**src/rtl/swap_sched_pkg.sv**
```systemverilog
// Shared types and helpers for the swap register scheduler.
//   state_t  : scheduler FSM states
//   DW       : data width (fixed, the byte swap exchanges [15:8] and [7:0])
//   MAX_REQ  : widest requester vector rr_pick handles
//   rr_pick  : round-robin one-hot pick starting at ptr, wrapping at n
package swap_sched_pkg;

  localparam int unsigned DW      = 16;
  localparam int unsigned MAX_REQ = 8;

  typedef enum logic [2:0] {IDLE, LOAD, XFORM, WAIT, RESP} state_t;

  // Search ptr, ptr+1, ... mod n and return a one-hot of the first valid.
  // ptr < n and k < n, so a single subtraction is enough to wrap.
  function automatic logic [MAX_REQ-1:0] rr_pick(input logic [MAX_REQ-1:0] valid,
                                                 input logic [2:0]         ptr,
                                                 input int unsigned        n);
    logic [MAX_REQ-1:0] grant;
    logic               found;
    int unsigned        idx;
    logic [2:0]         sel;
    grant = '0;
    found = 1'b0;
    for (int unsigned k = 0; k < MAX_REQ; k++) begin
      idx = 32'(ptr) + k;
      if (idx >= n) idx = idx - n;
      sel = idx[2:0];
      if ((k < n) && !found && valid[sel]) begin
        grant[sel] = 1'b1;
        found      = 1'b1;
      end
    end
    return grant;
  endfunction

endpackage

```
**src/rtl/swap_reg_sched_if.sv**
```systemverilog
// Request/response bus between client blocks and the scheduler.
//   req_valid/req_data/req_swap : per-requester request (requester i at [i*DW +: DW])
//   req_ready                   : one-hot grant
//   rsp_valid/rsp_ready         : response handshake
//   rsp_data/rsp_id             : result and owning requester index
// master = client side, slave = scheduler side.
interface swap_reg_sched_if #(
  parameter int unsigned NUM_REQ = 4
) ();
  import swap_sched_pkg::*;

  localparam int unsigned IDW = $clog2(NUM_REQ);

  logic [NUM_REQ-1:0]    req_valid;
  logic [NUM_REQ*DW-1:0] req_data;
  logic [NUM_REQ-1:0]    req_swap;
  logic [NUM_REQ-1:0]    req_ready;
  logic                  rsp_valid;
  logic                  rsp_ready;
  logic [DW-1:0]         rsp_data;
  logic [IDW-1:0]        rsp_id;

  modport master (
    output req_valid, req_data, req_swap, rsp_ready,
    input  req_ready, rsp_valid, rsp_data, rsp_id
  );

  modport slave (
    input  req_valid, req_data, req_swap, rsp_ready,
    output req_ready, rsp_valid, rsp_data, rsp_id
  );

endinterface

```
**src/rtl/rr_arbiter.sv**
```systemverilog
// Combinational round-robin arbiter.
//   req    : request vector
//   ptr    : highest-priority index this cycle
//   enable : when low, no grant is issued
//   grant  : one-hot grant (all zero if disabled or no request)
module rr_arbiter import swap_sched_pkg::*; #(
  parameter int unsigned NUM_REQ = 4,
  localparam int unsigned PTRW   = $clog2(NUM_REQ)
) (
  input  logic [NUM_REQ-1:0] req,
  input  logic [PTRW-1:0]    ptr,
  input  logic               enable,
  output logic [NUM_REQ-1:0] grant
);

  always_comb begin
    grant = '0;
    if (enable) grant = NUM_REQ'(rr_pick(8'(req), 3'(ptr), NUM_REQ));
  end

endmodule

```
**src/rtl/swap_reg_sched.sv**
```systemverilog
// Round-robin scheduler sharing one 16-bit hold/byte-swap register among
// NUM_REQ requesters. Each op: LOAD (ce=1), XFORM (inv=swap), WAIT REG_LAT
// cycles, capture reg_data_out, present it with the requester id until taken.
//   clk, rest            : clock, synchronous active-high reset
//   bus                  : request/response interface (slave side)
//   reg_ce/reg_inv       : shared register controls (registered)
//   reg_data_in          : shared register load data (registered)
//   reg_data_out         : shared register output
//   busy                 : high whenever the FSM is not in IDLE
module swap_reg_sched import swap_sched_pkg::*; #(
  parameter int unsigned NUM_REQ = 4,
  parameter int unsigned REG_LAT = 2,
  localparam int unsigned IDW    = $clog2(NUM_REQ)
) (
  input  logic                  clk,
  input  logic                  rest,
  swap_reg_sched_if.slave       bus,
  output logic                  reg_ce,
  output logic                  reg_inv,
  output logic [DW-1:0]         reg_data_in,
  input  logic [DW-1:0]         reg_data_out,
  output logic                  busy
);

  state_t             state_q;
  logic [IDW-1:0]     rr_ptr_q;
  logic [IDW-1:0]     id_q;
  logic               swap_q;
  logic [3:0]         lat_cnt_q;
  logic [NUM_REQ-1:0] grant;
  logic [IDW-1:0]     grant_id;
  logic [DW-1:0]      grant_data;
  logic               grant_swap;

  rr_arbiter #(
    .NUM_REQ (NUM_REQ)
  ) u_arb (
    .req    (bus.req_valid),
    .ptr    (rr_ptr_q),
    .enable ((state_q == IDLE) && !rest),
    .grant  (grant)
  );

  assign bus.req_ready = grant;

  // Grant is one-hot, so at most one iteration matches.
  always_comb begin
    grant_id   = '0;
    grant_data = '0;
    grant_swap = 1'b0;
    for (int unsigned i = 0; i < NUM_REQ; i++) begin
      if (grant[i]) begin
        grant_id   = IDW'(i);
        grant_data = bus.req_data[i*DW +: DW];
        grant_swap = bus.req_swap[i];
      end
    end
  end

  // reg_data_in doubles as the latched request data; it is held until the next op.
  always_ff @(posedge clk) begin
    if (rest) begin
      state_q       <= IDLE;
      rr_ptr_q      <= '0;
      lat_cnt_q     <= '0;
      id_q          <= '0;
      swap_q        <= 1'b0;
      bus.rsp_valid <= 1'b0;
      bus.rsp_data  <= '0;
      bus.rsp_id    <= '0;
      reg_ce        <= 1'b0;
      reg_inv       <= 1'b0;
      reg_data_in   <= '0;
      busy          <= 1'b0;
    end else begin
      case (state_q)
        IDLE: begin
          if (|grant) begin
            state_q     <= LOAD;
            id_q        <= grant_id;
            swap_q      <= grant_swap;
            reg_data_in <= grant_data;
            reg_ce      <= 1'b1;
            busy        <= 1'b1;
          end
        end
        LOAD: begin
          state_q <= XFORM;
          reg_ce  <= 1'b0;
          reg_inv <= swap_q;
        end
        XFORM: begin
          state_q   <= WAIT;
          lat_cnt_q <= 4'(REG_LAT - 1);
        end
        WAIT: begin
          if (lat_cnt_q == 4'd0) begin
            bus.rsp_data  <= reg_data_out;
            bus.rsp_id    <= id_q;
            bus.rsp_valid <= 1'b1;
            state_q       <= RESP;
          end else begin
            lat_cnt_q <= lat_cnt_q - 4'd1;
          end
        end
        RESP: begin
          if (bus.rsp_ready) begin
            bus.rsp_valid <= 1'b0;
            rr_ptr_q      <= (id_q == IDW'(NUM_REQ - 1)) ? '0 : id_q + IDW'(1);
            reg_inv       <= 1'b0;
            busy          <= 1'b0;
            state_q       <= IDLE;
          end
        end
        default: state_q <= IDLE;
      endcase
    end
  end

endmodule

```
**src/flat_wrapper.sv**
```systemverilog
// flat-port wrapper written by rule: the top's interface ports become plain ports
module swap_reg_sched_flat import swap_sched_pkg::*;
#(
  parameter int unsigned NUM_REQ = 4,
  parameter int unsigned REG_LAT = 2,
  localparam int unsigned IDW    = $clog2(NUM_REQ)
)
  (clk, rest, reg_ce, reg_inv, reg_data_in, reg_data_out, busy, bus_req_valid, bus_req_data, bus_req_swap, bus_rsp_ready, bus_req_ready, bus_rsp_valid, bus_rsp_data, bus_rsp_id);
  swap_reg_sched_if #(.NUM_REQ(NUM_REQ)) bus_i ();
  input  logic clk;
  input  logic rest;
  output logic reg_ce;
  output logic reg_inv;
  output logic [DW-1:0] reg_data_in;
  input  logic [DW-1:0] reg_data_out;
  output logic busy;
  input wire logic [$bits(bus_i.req_valid)-1:0] bus_req_valid;
  input wire logic [$bits(bus_i.req_data)-1:0] bus_req_data;
  input wire logic [$bits(bus_i.req_swap)-1:0] bus_req_swap;
  input wire logic [$bits(bus_i.rsp_ready)-1:0] bus_rsp_ready;
  output wire logic [$bits(bus_i.req_ready)-1:0] bus_req_ready;
  output wire logic [$bits(bus_i.rsp_valid)-1:0] bus_rsp_valid;
  output wire logic [$bits(bus_i.rsp_data)-1:0] bus_rsp_data;
  output wire logic [$bits(bus_i.rsp_id)-1:0] bus_rsp_id;
  assign bus_i.req_valid = bus_req_valid;
  assign bus_i.req_data = bus_req_data;
  assign bus_i.req_swap = bus_req_swap;
  assign bus_i.rsp_ready = bus_rsp_ready;
  assign bus_req_ready = bus_i.req_ready;
  assign bus_rsp_valid = bus_i.rsp_valid;
  assign bus_rsp_data = bus_i.rsp_data;
  assign bus_rsp_id = bus_i.rsp_id;
  swap_reg_sched #(.NUM_REQ(NUM_REQ), .REG_LAT(REG_LAT)) u_core (.clk(clk), .rest(rest), .bus(bus_i), .reg_ce(reg_ce), .reg_inv(reg_inv), .reg_data_in(reg_data_in), .reg_data_out(reg_data_out), .busy(busy));
endmodule
```
**config.mk**
```make
export PLATFORM = ihp-sg13g2
export DESIGN_NAME = swap_reg_sched_flat
export DESIGN_NICKNAME = d
export VERILOG_FILES = /design/src/rtl/swap_sched_pkg.sv /design/src/rtl/swap_reg_sched_if.sv /design/src/rtl/rr_arbiter.sv /design/src/rtl/swap_reg_sched.sv /design/src/flat_wrapper.sv
export SDC_FILE = /design/constraint.sdc
export NUM_CORES = 1
export LEC_CHECK = 0
export BUFFER_PORTS_ARGS = -buffer_cell sg13g2_buf_2
export CAP_MARGIN = 5
export CORE_UTILIZATION = 54
export CTS_CLUSTER_DIAMETER = 60
export DETAILED_ROUTE_END_ITERATION = 8
export PLACE_DENSITY = 0.85
export SLEW_MARGIN = 20
export SYNTH_ARGS = -nofsm -noshare
export SYNTH_HDL_FRONTEND = slang
export SYNTH_HIERARCHICAL = 1
export SYNTH_SLANG_ARGS = --single-unit
```
**constraint.sdc**
```tcl
create_clock -name clk -period 3.7 [get_ports clk]
set_input_delay 0.74 -clock clk [delete_from_list [all_inputs] [get_ports clk]]
set_output_delay 0.74 -clock clk [all_outputs]
set_load 0.02 [all_outputs]
```
==> results.toml, run 1 <==
[sta]
period_minus_slack_ns = 2.44
max_freq_mhz = 410
hold_viol_final = 0
drv_fanout = 0
drv_slew = 0
relSlewSlack_pct = 86.5
rsz0062_at_grt = "false"
worst_pin_slew_ns = 0.337
skew_ns = 0.00926
period_share_pct = 66.0
setup_violations = 0
tns_ns = 0

[setup_path]
path_buf_inv = 3
required_ns = 2.96
crit_fanout = 8
end_kind = "output pin"
arrival_ns = 1.70
crit_slowest_cell = "nor2_1"
crit_path_max_incr_delay_ns = 0.26
crit_chain = "buf_2 > nor2b_1 > nand3_1 > nor2_1 > buf_1 > buf_2"
critPathMostFrequentCell = "buf_2"
start_kind = "primary input"
worstSetupPathType = "in -> out"
crit_family = "simple AND/OR/NAND/NOR gates"

[detailed_routing]
dr.pass1.iters = 5
vias_per_cell = 5.57
wl_metal4_um = 604
via_count = 2956
wl_per_cell_um = 24.4
first_iter_violations = 169
wl_metal2_mm = 7.03
route.detailed.drc = 0
wl_metal3_mm = 5.33
wirelength_mm = 13.0
drtAntennaViolNets = 0

[power]
netSwitchingFraction_pct = 23.1
power_switching_mw = 0.302
p_leak_nw = 182
pwr_density_cell_mw_per_mm2 = 190
clock_power_share_pct = 16.6
ir_drop_uv = 2250
power_frac_comb_pct = 20.6
internal_power_mw = 1.00
power_frac_seq_pct = 62.8

[floorplan]
die_area_mm2 = 0.0178
ioPinCount = 133
nWellTaps = 0
coreArea_mm2 = 0.00925
dieWidth_um = 133
start_util_pct = 56.3
die_y_um = 133
rows = 25

[global_routing]
grt_max_degree = 9
grt.overflow.total = 0
grt_use_total_pct = 9.94
grt_pass1_vias = 2975
grt_util_metal3_pct = 14.7
use_metal4_pct = 0.0265
antenna_found_initial = 0
grt_pass1_wl_mm = 19.7
grt.busiest_layer = "Metal2"
metal2_usage_pct = 26.4

[clock_network]
cts_made_buffers = 9
cts_setup_buffers = 0
clk_pin_slew_ns = 0.05
cts_buffer_depth = 2
ctsHtreeMaxLevel = 3
cts.repair.resized = 0
cts_root_buf = "buf_4"
cts_tree = "done"
insertion_delay_ns = 0.24
clkSinkCount = 50
ctsHoldBuffers = 0

[yosys]
synth_cell_type_count = 30
ys_warn_count = 5
syn_inst = 331
syn_area_per_cell_um2 = 15.7
yosysSeqAreaShare_pct = 47.0
syn_area_mm2 = 0.00521
yosys-top-cells-area = "dfrbpq_1 (47%), a21o_1 (5.6%), nand2_1 (5.4%)"
synth_seq_cells = 50
yosys_most_used_dff = "dfrbpq_1"
synth.most_common_cell = "dfrbpq_1"
synth_common_cells = "dfrbpq_1 (50), nand2_1 (39), nor2_1 (31), a21o_1 (23), nor2b_1 (23)"
yosysTopAreaCell = "dfrbpq_1"
synth_top_area_share_pct = 47.0

[cells_and_area]
drive_above_1_share_pct = 31.1
fin_nets = 618
fin_area_mm2 = 0.00690
final_util_pct = 74.5
area_delta_synth_final_pct = 32.3
num_antenna_cells = 0

[place]
portBuffers = 132
gp_congestion = 0.623
placed_area_mm2 = 0.00674
place_hpwl_mm = 10.8

[hold_path]
worstHoldPathType = "reg -> reg"

[run_status]
status = "finished, final reports clean"

[run]
cap_violations = 0
==> final timing paths <==
kind                                                      from                                 end  slack (ns)  cells after the start
worst min-delay path                u_core/reg_ce$_SDFFE_PP0P_          u_core/reg_ce$_SDFFE_PP0P_        0.29                      2
worst max register to register  u_core/state_q[2]$_SDFFE_PP0P_  u_core/reg_data_in[6]$_SDFFE_PP0P_        1.58                     10
worst max-delay path                                      rest                    bus_req_ready[1]        1.26                      6
worst min register to register      u_core/reg_ce$_SDFFE_PP0P_          u_core/reg_ce$_SDFFE_PP0P_        0.29                      2
==> routing by layer <==
layer / vias up / part of all wire [%]
Metal1: 1546 / -
Metal2: 1290 / 54
Metal3: 120 / 41
Metal4: 0 / 4.7
Metal5: - / 0
==> layout make-up <==
| type | count | area [µm²] |
|---|---|---|
| Inverter | 7 | 38.1 |
| Fill cell | 443 | 2360 |
| Clock buffer | 9 | 131 |
| Clock inverter | 6 | 32.7 |
| Timing Repair Buffer | 160 | 1400 |
| Tie cell | 50 | 363 |
| Multi-Input combinational cell | 249 | 2480 |
| Sequential cell | 50 | 2450 |
==> tightest hold or removal path: stages (launching register included) <==
cell	delay, ns
dfrbpq_1	0.19
a21oi_1	0.05
nor2b_1	0.03
==> cell usage in the layout, fill, tap and decap left out, drive strengths merged, types with 4 or more instances in the layout <==
cell type and count:
nor2 31, nand2b 13, nand3 4, nor3 22, buf 169, tiehi 50
a21oi 32, nor2b 23, a221oi 19, o21ai 10, inv 13, a21o 23
a22oi 4, or4 7, dfrbpq 50, nand2 50
==> through the flow <==
step,worst slack (ns),power (mW),hold WS (ns),cells
CTS,1.30,1.31,0.295,531
global placement,1.34,1.09,0.285,516
detailed placement,1.26,1.10,0.281,516
finish,1.26,1.31,0.294,531
global route,1.18,1.36,0.319,531
floorplan,1.42,0.994,0.287,380
==> state kept, by name, summed over array words and instances (netlist names) <==
signal / flops
u_core/bus.rsp_id: 2
u_core/id_q: 2
u_core/reg_inv: 1
u_core/reg_data_in: 16
u_core/state_q: 3
u_core/busy: 1
u_core/bus.rsp_valid: 1
u_core/bus.rsp_data: 16
u_core/rr_ptr_q: 2
u_core/lat_cnt_q: 4
u_core/reg_ce: 1
u_core/swap_q: 1
==> power by group through the flow <==
stage,Combinational (mW),Sequential [mW],Clock (mW)
after global routing,0.296,0.825,0.244
final,0.269,0.821,0.217
after CTS,0.267,0.821,0.222
after floorplan,0.145,0.848,0
after detailed placement,0.267,0.832,0
after global placement,0.259,0.830,0
==> cell families (layout without fill, tap and decap cells) <==
logic type,count (synthesis),in the layout,share of synthesized area [%]
compound gates,88,88,20.1
xor+xnor,1,1,0.278
buf+inv,31,182,5.22
flops,50,50,47.0
mux,1,1,0.348
other cells,1,50,0.139
simple gates,159,159,26.9
Note: power is estimated with default switching activity, not from simulation.
==> inputs of run 2 (changes only) <==
--- a/config.mk
+++ b/config.mk
@@ -7,10 +7,10 @@
 export LEC_CHECK = 0
 export BUFFER_PORTS_ARGS = -buffer_cell sg13g2_buf_2
 export CAP_MARGIN = 5
-export CORE_UTILIZATION = 54
+export CORE_UTILIZATION = 45
 export CTS_CLUSTER_DIAMETER = 60
 export DETAILED_ROUTE_END_ITERATION = 8
-export PLACE_DENSITY = 0.85
+export PLACE_DENSITY = 0.75
 export SLEW_MARGIN = 20
 export SYNTH_ARGS = -nofsm -noshare
 export SYNTH_HDL_FRONTEND = slang
==> constraint.sdc (replaced) <==
create_clock -name clk -period 2 [get_ports clk]
set_input_delay 0.4 -clock clk [delete_from_list [all_inputs] [get_ports clk]]
set_output_delay 0.4 -clock clk [all_outputs]
set_load 0.02 [all_outputs]
==> results.toml, run 2 (same netlist as run 1, synthesis figures left out) <==
[run_status]
status = "finished, final reports clean"

[cells_and_area]
reg_top3 = "u_core/bus.rsp_data x16, u_core/reg_data_in x16, u_core/lat_cnt_q x4"
num_antenna_cells = 0
fin_nets = 622
final_cells = 535
layout_common_cells = "buf_2 (133), dfrbpq_1 (50), tiehi (50), nand2_1 (39), nor2_1 (31)"
area_delta_synth_final_pct = 33.3
fin_area_mm2 = 0.00695
layout_commonest_cell = "buf_2"
drive_above_1_share_pct = 31.4

[detailed_routing]
via_count = 2888
drtAntennaViolNets = 0
vias_per_cell = 5.40
first_iter_violations = 170
route.detailed.drc = 0
wirelength_mm = 12.6
wl_per_cell_um = 23.6
dr.pass1.iters = 4

[floorplan]
die_y_um = 143
die_area_mm2 = 0.0203
nWellTaps = 0
coreArea_mm2 = 0.0113
ioPinCount = 133
start_util_pct = 46.0
dieWidth_um = 143
rows = 28

[setup_path]
required_ns = 1.60
end_kind = "output pin"
start_kind = "register"
reg2reg_slack_ns = 0.27
arrival_ns = 1.44
crit_fanout = 8
worstSetupPathType = "reg -> out"

[clock_network]
cts_made_buffers = 9
cts.repair.resized = 0
clk_pin_slew_ns = 0.05
cts_tree = "done"
insertion_delay_ns = 0.23
clkSinkCount = 50
cts_buffer_depth = 2
ctsHoldBuffers = 0
ctsHtreeMaxLevel = 3
cts_setup_buffers = 0
cts_root_buf = "buf_4"

[sta]
period_share_pct = 91.8
rsz0062_at_grt = "false"
setup_violations = 0
max_freq_mhz = 544
hold_viol_final = 0
period_minus_slack_ns = 1.84
drv_fanout = 0
skew_ns = 0.00829
tns_ns = 0
drv_slew = 0
relSlewSlack_pct = 86.9
worst_pin_slew_ns = 0.329

[place]
dp_cells = 520
placed_area_mm2 = 0.00678
gp_congestion = 0.600
place_hpwl_mm = 10.4
portBuffers = 132

[power]
total_power_mw = 2.43
ir_drop_uv = 3700
p_leak_nw = 304
pwr_density_cell_mw_per_mm2 = 349

[hold_path]
worstHoldPathType = "reg -> reg"

[global_routing]
grt_use_total_pct = 8.67
grt_pass1_wl_mm = 19.8
grt_max_degree = 9
grt_pass1_vias = 3089
grt.overflow.total = 0
antenna_found_initial = 0

[run]
cap_violations = 0
==> run 2: critical path: stages, from the launching register on <==
cell and delay [ns]:
dfrbpq_1 0.19, nor3_2 0.16, nor2b_2 0.18, nand2_1 0.07
a21oi_1 0.12, buf_1 0.17, buf_1 0.18, buf_2 0.14
==> run 2: routing by layer <==
metal / share of wire [%] / global-route usage [%] / vias up / routed length [µm]
Metal1: - / - / 1549 / -
Metal2: 55 / 21.8 / 1274 / 6900
Metal3: 43 / 13.7 / 65 / 5450
Metal4: 2.3 / 0.115 / 0 / 288
Metal5: 0 / 0 / - / 0
==> run 2: path summary, 6_finish.rpt <==
| check | endpoint | start | cells after the start |
|---|---|---|---|
| hold reg to reg | u_core/reg_ce$_SDFFE_PP0P_ | u_core/reg_ce$_SDFFE_PP0P_ | 2 |
| hold / removal | u_core/reg_ce$_SDFFE_PP0P_ | u_core/reg_ce$_SDFFE_PP0P_ | 2 |
| setup reg to reg | u_core/reg_data_in[6]$_SDFFE_PP0P_ | u_core/state_q[0]$_SDFFE_PP0P_ | 11 |
| setup / recovery | bus_req_ready[3] | u_core/state_q[0]$_SDFFE_PP0P_ | 7 |
==> run 2: stage by stage <==
| stage | setup slack [ns] | hold WS, ns | util [%] |
|---|---|---|---|
| floorplan | 0.0581 | 0.287 | - |
| global placement | 0.223 | 0.271 | 59.8 |
| detailed placement | 0.157 | 0.276 | 59.8 |
| CTS | 0.0879 | 0.291 | 61.3 |
| global route | 0.00662 | 0.303 | 61.3 |
| finish | 0.163 | 0.284 | 61.3 |
==> run 2: where the power goes <==
| part | switching [mW] | internal (mW) |
|---|---|---|
| combinational | 0.292 | 0.217 |
| sequential | 0.0377 | 1.48 |
| clock | 0.227 | 0.175 |
==> run 2: final cells by class <==
| cell class | instances | area (µm²) |
|---|---|---|
| Clock inverter | 6 | 32.7 |
| Fill cell | 652 | 4380 |
| Timing Repair Buffer | 164 | 1450 |
| Clock buffer | 9 | 131 |
| Tie cell | 50 | 363 |
| Multi-Input combinational cell | 249 | 2490 |
| Sequential cell | 50 | 2450 |
| Inverter | 7 | 38.1 |
==> inputs of run 3 (changes only) <==
--- a/config.mk
+++ b/config.mk
@@ -7,10 +7,10 @@
 export LEC_CHECK = 0
 export BUFFER_PORTS_ARGS = -buffer_cell sg13g2_buf_2
 export CAP_MARGIN = 5
-export CORE_UTILIZATION = 45
+export CORE_UTILIZATION = 50
 export CTS_CLUSTER_DIAMETER = 60
 export DETAILED_ROUTE_END_ITERATION = 8
-export PLACE_DENSITY = 0.75
+export PLACE_DENSITY = 0.79
 export SLEW_MARGIN = 20
 export SYNTH_ARGS = -nofsm -noshare
 export SYNTH_HDL_FRONTEND = slang
==> constraint.sdc (replaced) <==
create_clock -name clk -period 1.82 [get_ports clk]
set_input_delay 0.364 -clock clk [delete_from_list [all_inputs] [get_ports clk]]
set_output_delay 0.364 -clock clk [all_outputs]
set_load 0.02 [all_outputs]
==> results.toml, run 3 (same netlist as run 1, synthesis figures left out) <==
[run_status]
status = "finished, final reports clean"

[cells_and_area]
layout_commonest_cell = "buf_2"
reg_top3 = "u_core/bus.rsp_data x16, u_core/reg_data_in x16, u_core/lat_cnt_q x4"
multi_input_area_mm2 = 0.00250
final_util_pct = 69.8
fin_nets = 624
layout_common_cells = "buf_2 (138), dfrbpq_1 (50), tiehi (50), nand2_1 (39), nor2_1 (31)"
num_antenna_cells = 0
final_cells = 537
area_delta_synth_final_pct = 33.8
drive_above_1_share_pct = 32.6
fin_area_mm2 = 0.00698
seq_area_mm2 = 0.00245
n_fill_cell = 530

[floorplan]
die_area_mm2 = 0.0188
ioPinCount = 133
nWellTaps = 0
start_util_pct = 52.1
die_y_um = 137
dieWidth_um = 137
coreArea_mm2 = 0.0100
rows = 26

[setup_path]
arrival_ns = 1.30
crit_path_max_incr_delay_ns = 0.22
required_ns = 1.46
crit_fanout = 8
crit_chain = "nor3_2 > nor2b_2 > nand2_1 > a21oi_1 > buf_2 > buf_2 > buf_2"
crit_family = "buffers and inverters"
worstSetupPathType = "reg -> out"
crit_slowest_cell = "dfrbpq_1"
critPathMostFrequentCell = "buf_2"
start_kind = "register"
path_buf_inv = 3
end_kind = "output pin"

[sta]
relSlewSlack_pct = 88.6
drv_slew = 0
hold_viol_final = 0
period_minus_slack_ns = 1.66
layout_setup_ws_ns = 0.158
period_share_pct = 91.3
worst_pin_slew_ns = 0.286
rsz0062_at_grt = "true"
max_freq_mhz = 602
setup_violations = 0
drv_fanout = 0
skew_ns = 0.00333

[power]
power_frac_seq_pct = 62.5
p_leak_nw = 220
clock_power_share_pct = 16.5
netSwitchingFraction_pct = 23.2
total_power_mw = 2.68
pwr_density_cell_mw_per_mm2 = 384
power_frac_comb_pct = 21.1
power_switching_mw = 0.622
internal_power_mw = 2.06
ir_drop_uv = 3370

[clock_network]
cts_buffer_depth = 2
ctsHoldBuffers = 0
cts_root_buf = "buf_4"
cts_made_buffers = 9
clkSinkCount = 50
ctsHtreeMaxLevel = 3
clk_pin_slew_ns = 0.05
insertion_delay_ns = 0.24
cts_tree = "done"

[detailed_routing]
via_count = 2901
vias_per_cell = 5.40
route.detailed.drc = 0
dr.pass1.iters = 4
wl_per_cell_um = 24.3
drtAntennaViolNets = 0
first_iter_violations = 230
wirelength_mm = 13.0

[global_routing]
grt_pass1_wl_mm = 20.4
use_metal4_pct = 0.294
metal2_usage_pct = 25.0
antenna_found_initial = 0
grt_use_total_pct = 9.52
grt.busiest_layer = "Metal2"
grt.overflow.total = 0
grt_max_degree = 9
grt_pass1_vias = 3054
grt_util_metal3_pct = 14.2

[place]
portBuffers = 132
pre_cts_slack_ns = 0.0698
dp_cells = 521
place_hpwl_mm = 10.9
placed_area_mm2 = 0.00680
gp_congestion = 0.607

[run]
cap_violations = 0

[hold_path]
worstHoldPathType = "in -> reg"
## run 3: repair_timing
item,in CTS,in global routing
cloned,0,0
setup buffers,1,0
endpoints found under the hold margin,0,0
pin swaps,1,1
resized for setup,1,2
endpoints found under the setup margin,1,3
## run 3: path summary, 6_finish.rpt
check	startpoint	end	slack (ns)	depth (start not counted)
max	u_core/state_q[1]$_SDFFE_PP0P_	bus_req_ready[3]	0.16	7
min	reg_data_out[15]	u_core/bus.rsp_data[15]$_SDFFE_PP0P_	0.29	3
max reg2reg	u_core/state_q[1]$_SDFFE_PP0P_	u_core/reg_data_in[9]$_SDFFE_PP0P_	0.16	10
min reg2reg	u_core/bus.rsp_data[4]$_SDFFE_PP0P_	u_core/bus.rsp_data[4]$_SDFFE_PP0P_	0.30	2
## run 3: power by group through the flow
| stage | Combinational [mW] | Sequential [mW] | Clock (mW) |
|---|---|---|---|
| 2_1_floorplan | 0.297 | 1.72 | 0 |
| 3_3_place_gp | 0.540 | 1.69 | 0 |
| 3_5_place_dp | 0.553 | 1.70 | 0 |
| 4_1_cts | 0.561 | 1.67 | 0.453 |
| 5_1_grt | 0.627 | 1.68 | 0.489 |
| 6_report | 0.564 | 1.67 | 0.442 |
## run 3: layout make-up
| type | instances | area share [%] |
|---|---|---|
| clock buffers | 9 | 1.87 |
| clock inverters | 6 | 0.468 |
| inverters | 7 | 0.546 |
| multi-input cells | 249 | 35.8 |
| flip-flops and latches | 50 | 35.1 |
| tie cells | 50 | 5.20 |
| repair buffers | 166 | 21.0 |
## run 3: per-stage QoR
stage                     hold slack [ns]  setup TNS [ns]
final                               0.289               0
after global routing                0.266        -0.00146
after CTS                           0.277               0
after detailed placement            0.278               0
after global placement              0.279               0
after floorplan                     0.287               0
## run 3: worst register-to-register path, stage delays in order, from the launching register on
cell and delay (ns):
dfrbpq_1 0.22, nor3_2 0.13, nor2b_2 0.16, nand3_1 0.10
nor2_1 0.13, buf_1 0.15, nor2b_1 0.07, and2_1 0.15
buf_1 0.15, a221oi_1 0.20, nor3_1 0.07
## run 3: routing by layer
metal | share of wire [%] | wire length [µm]
Metal5 | 0 | 0
Metal4 | 3.1 | 406
Metal3 | 41 | 5380
Metal2 | 56 | 7250
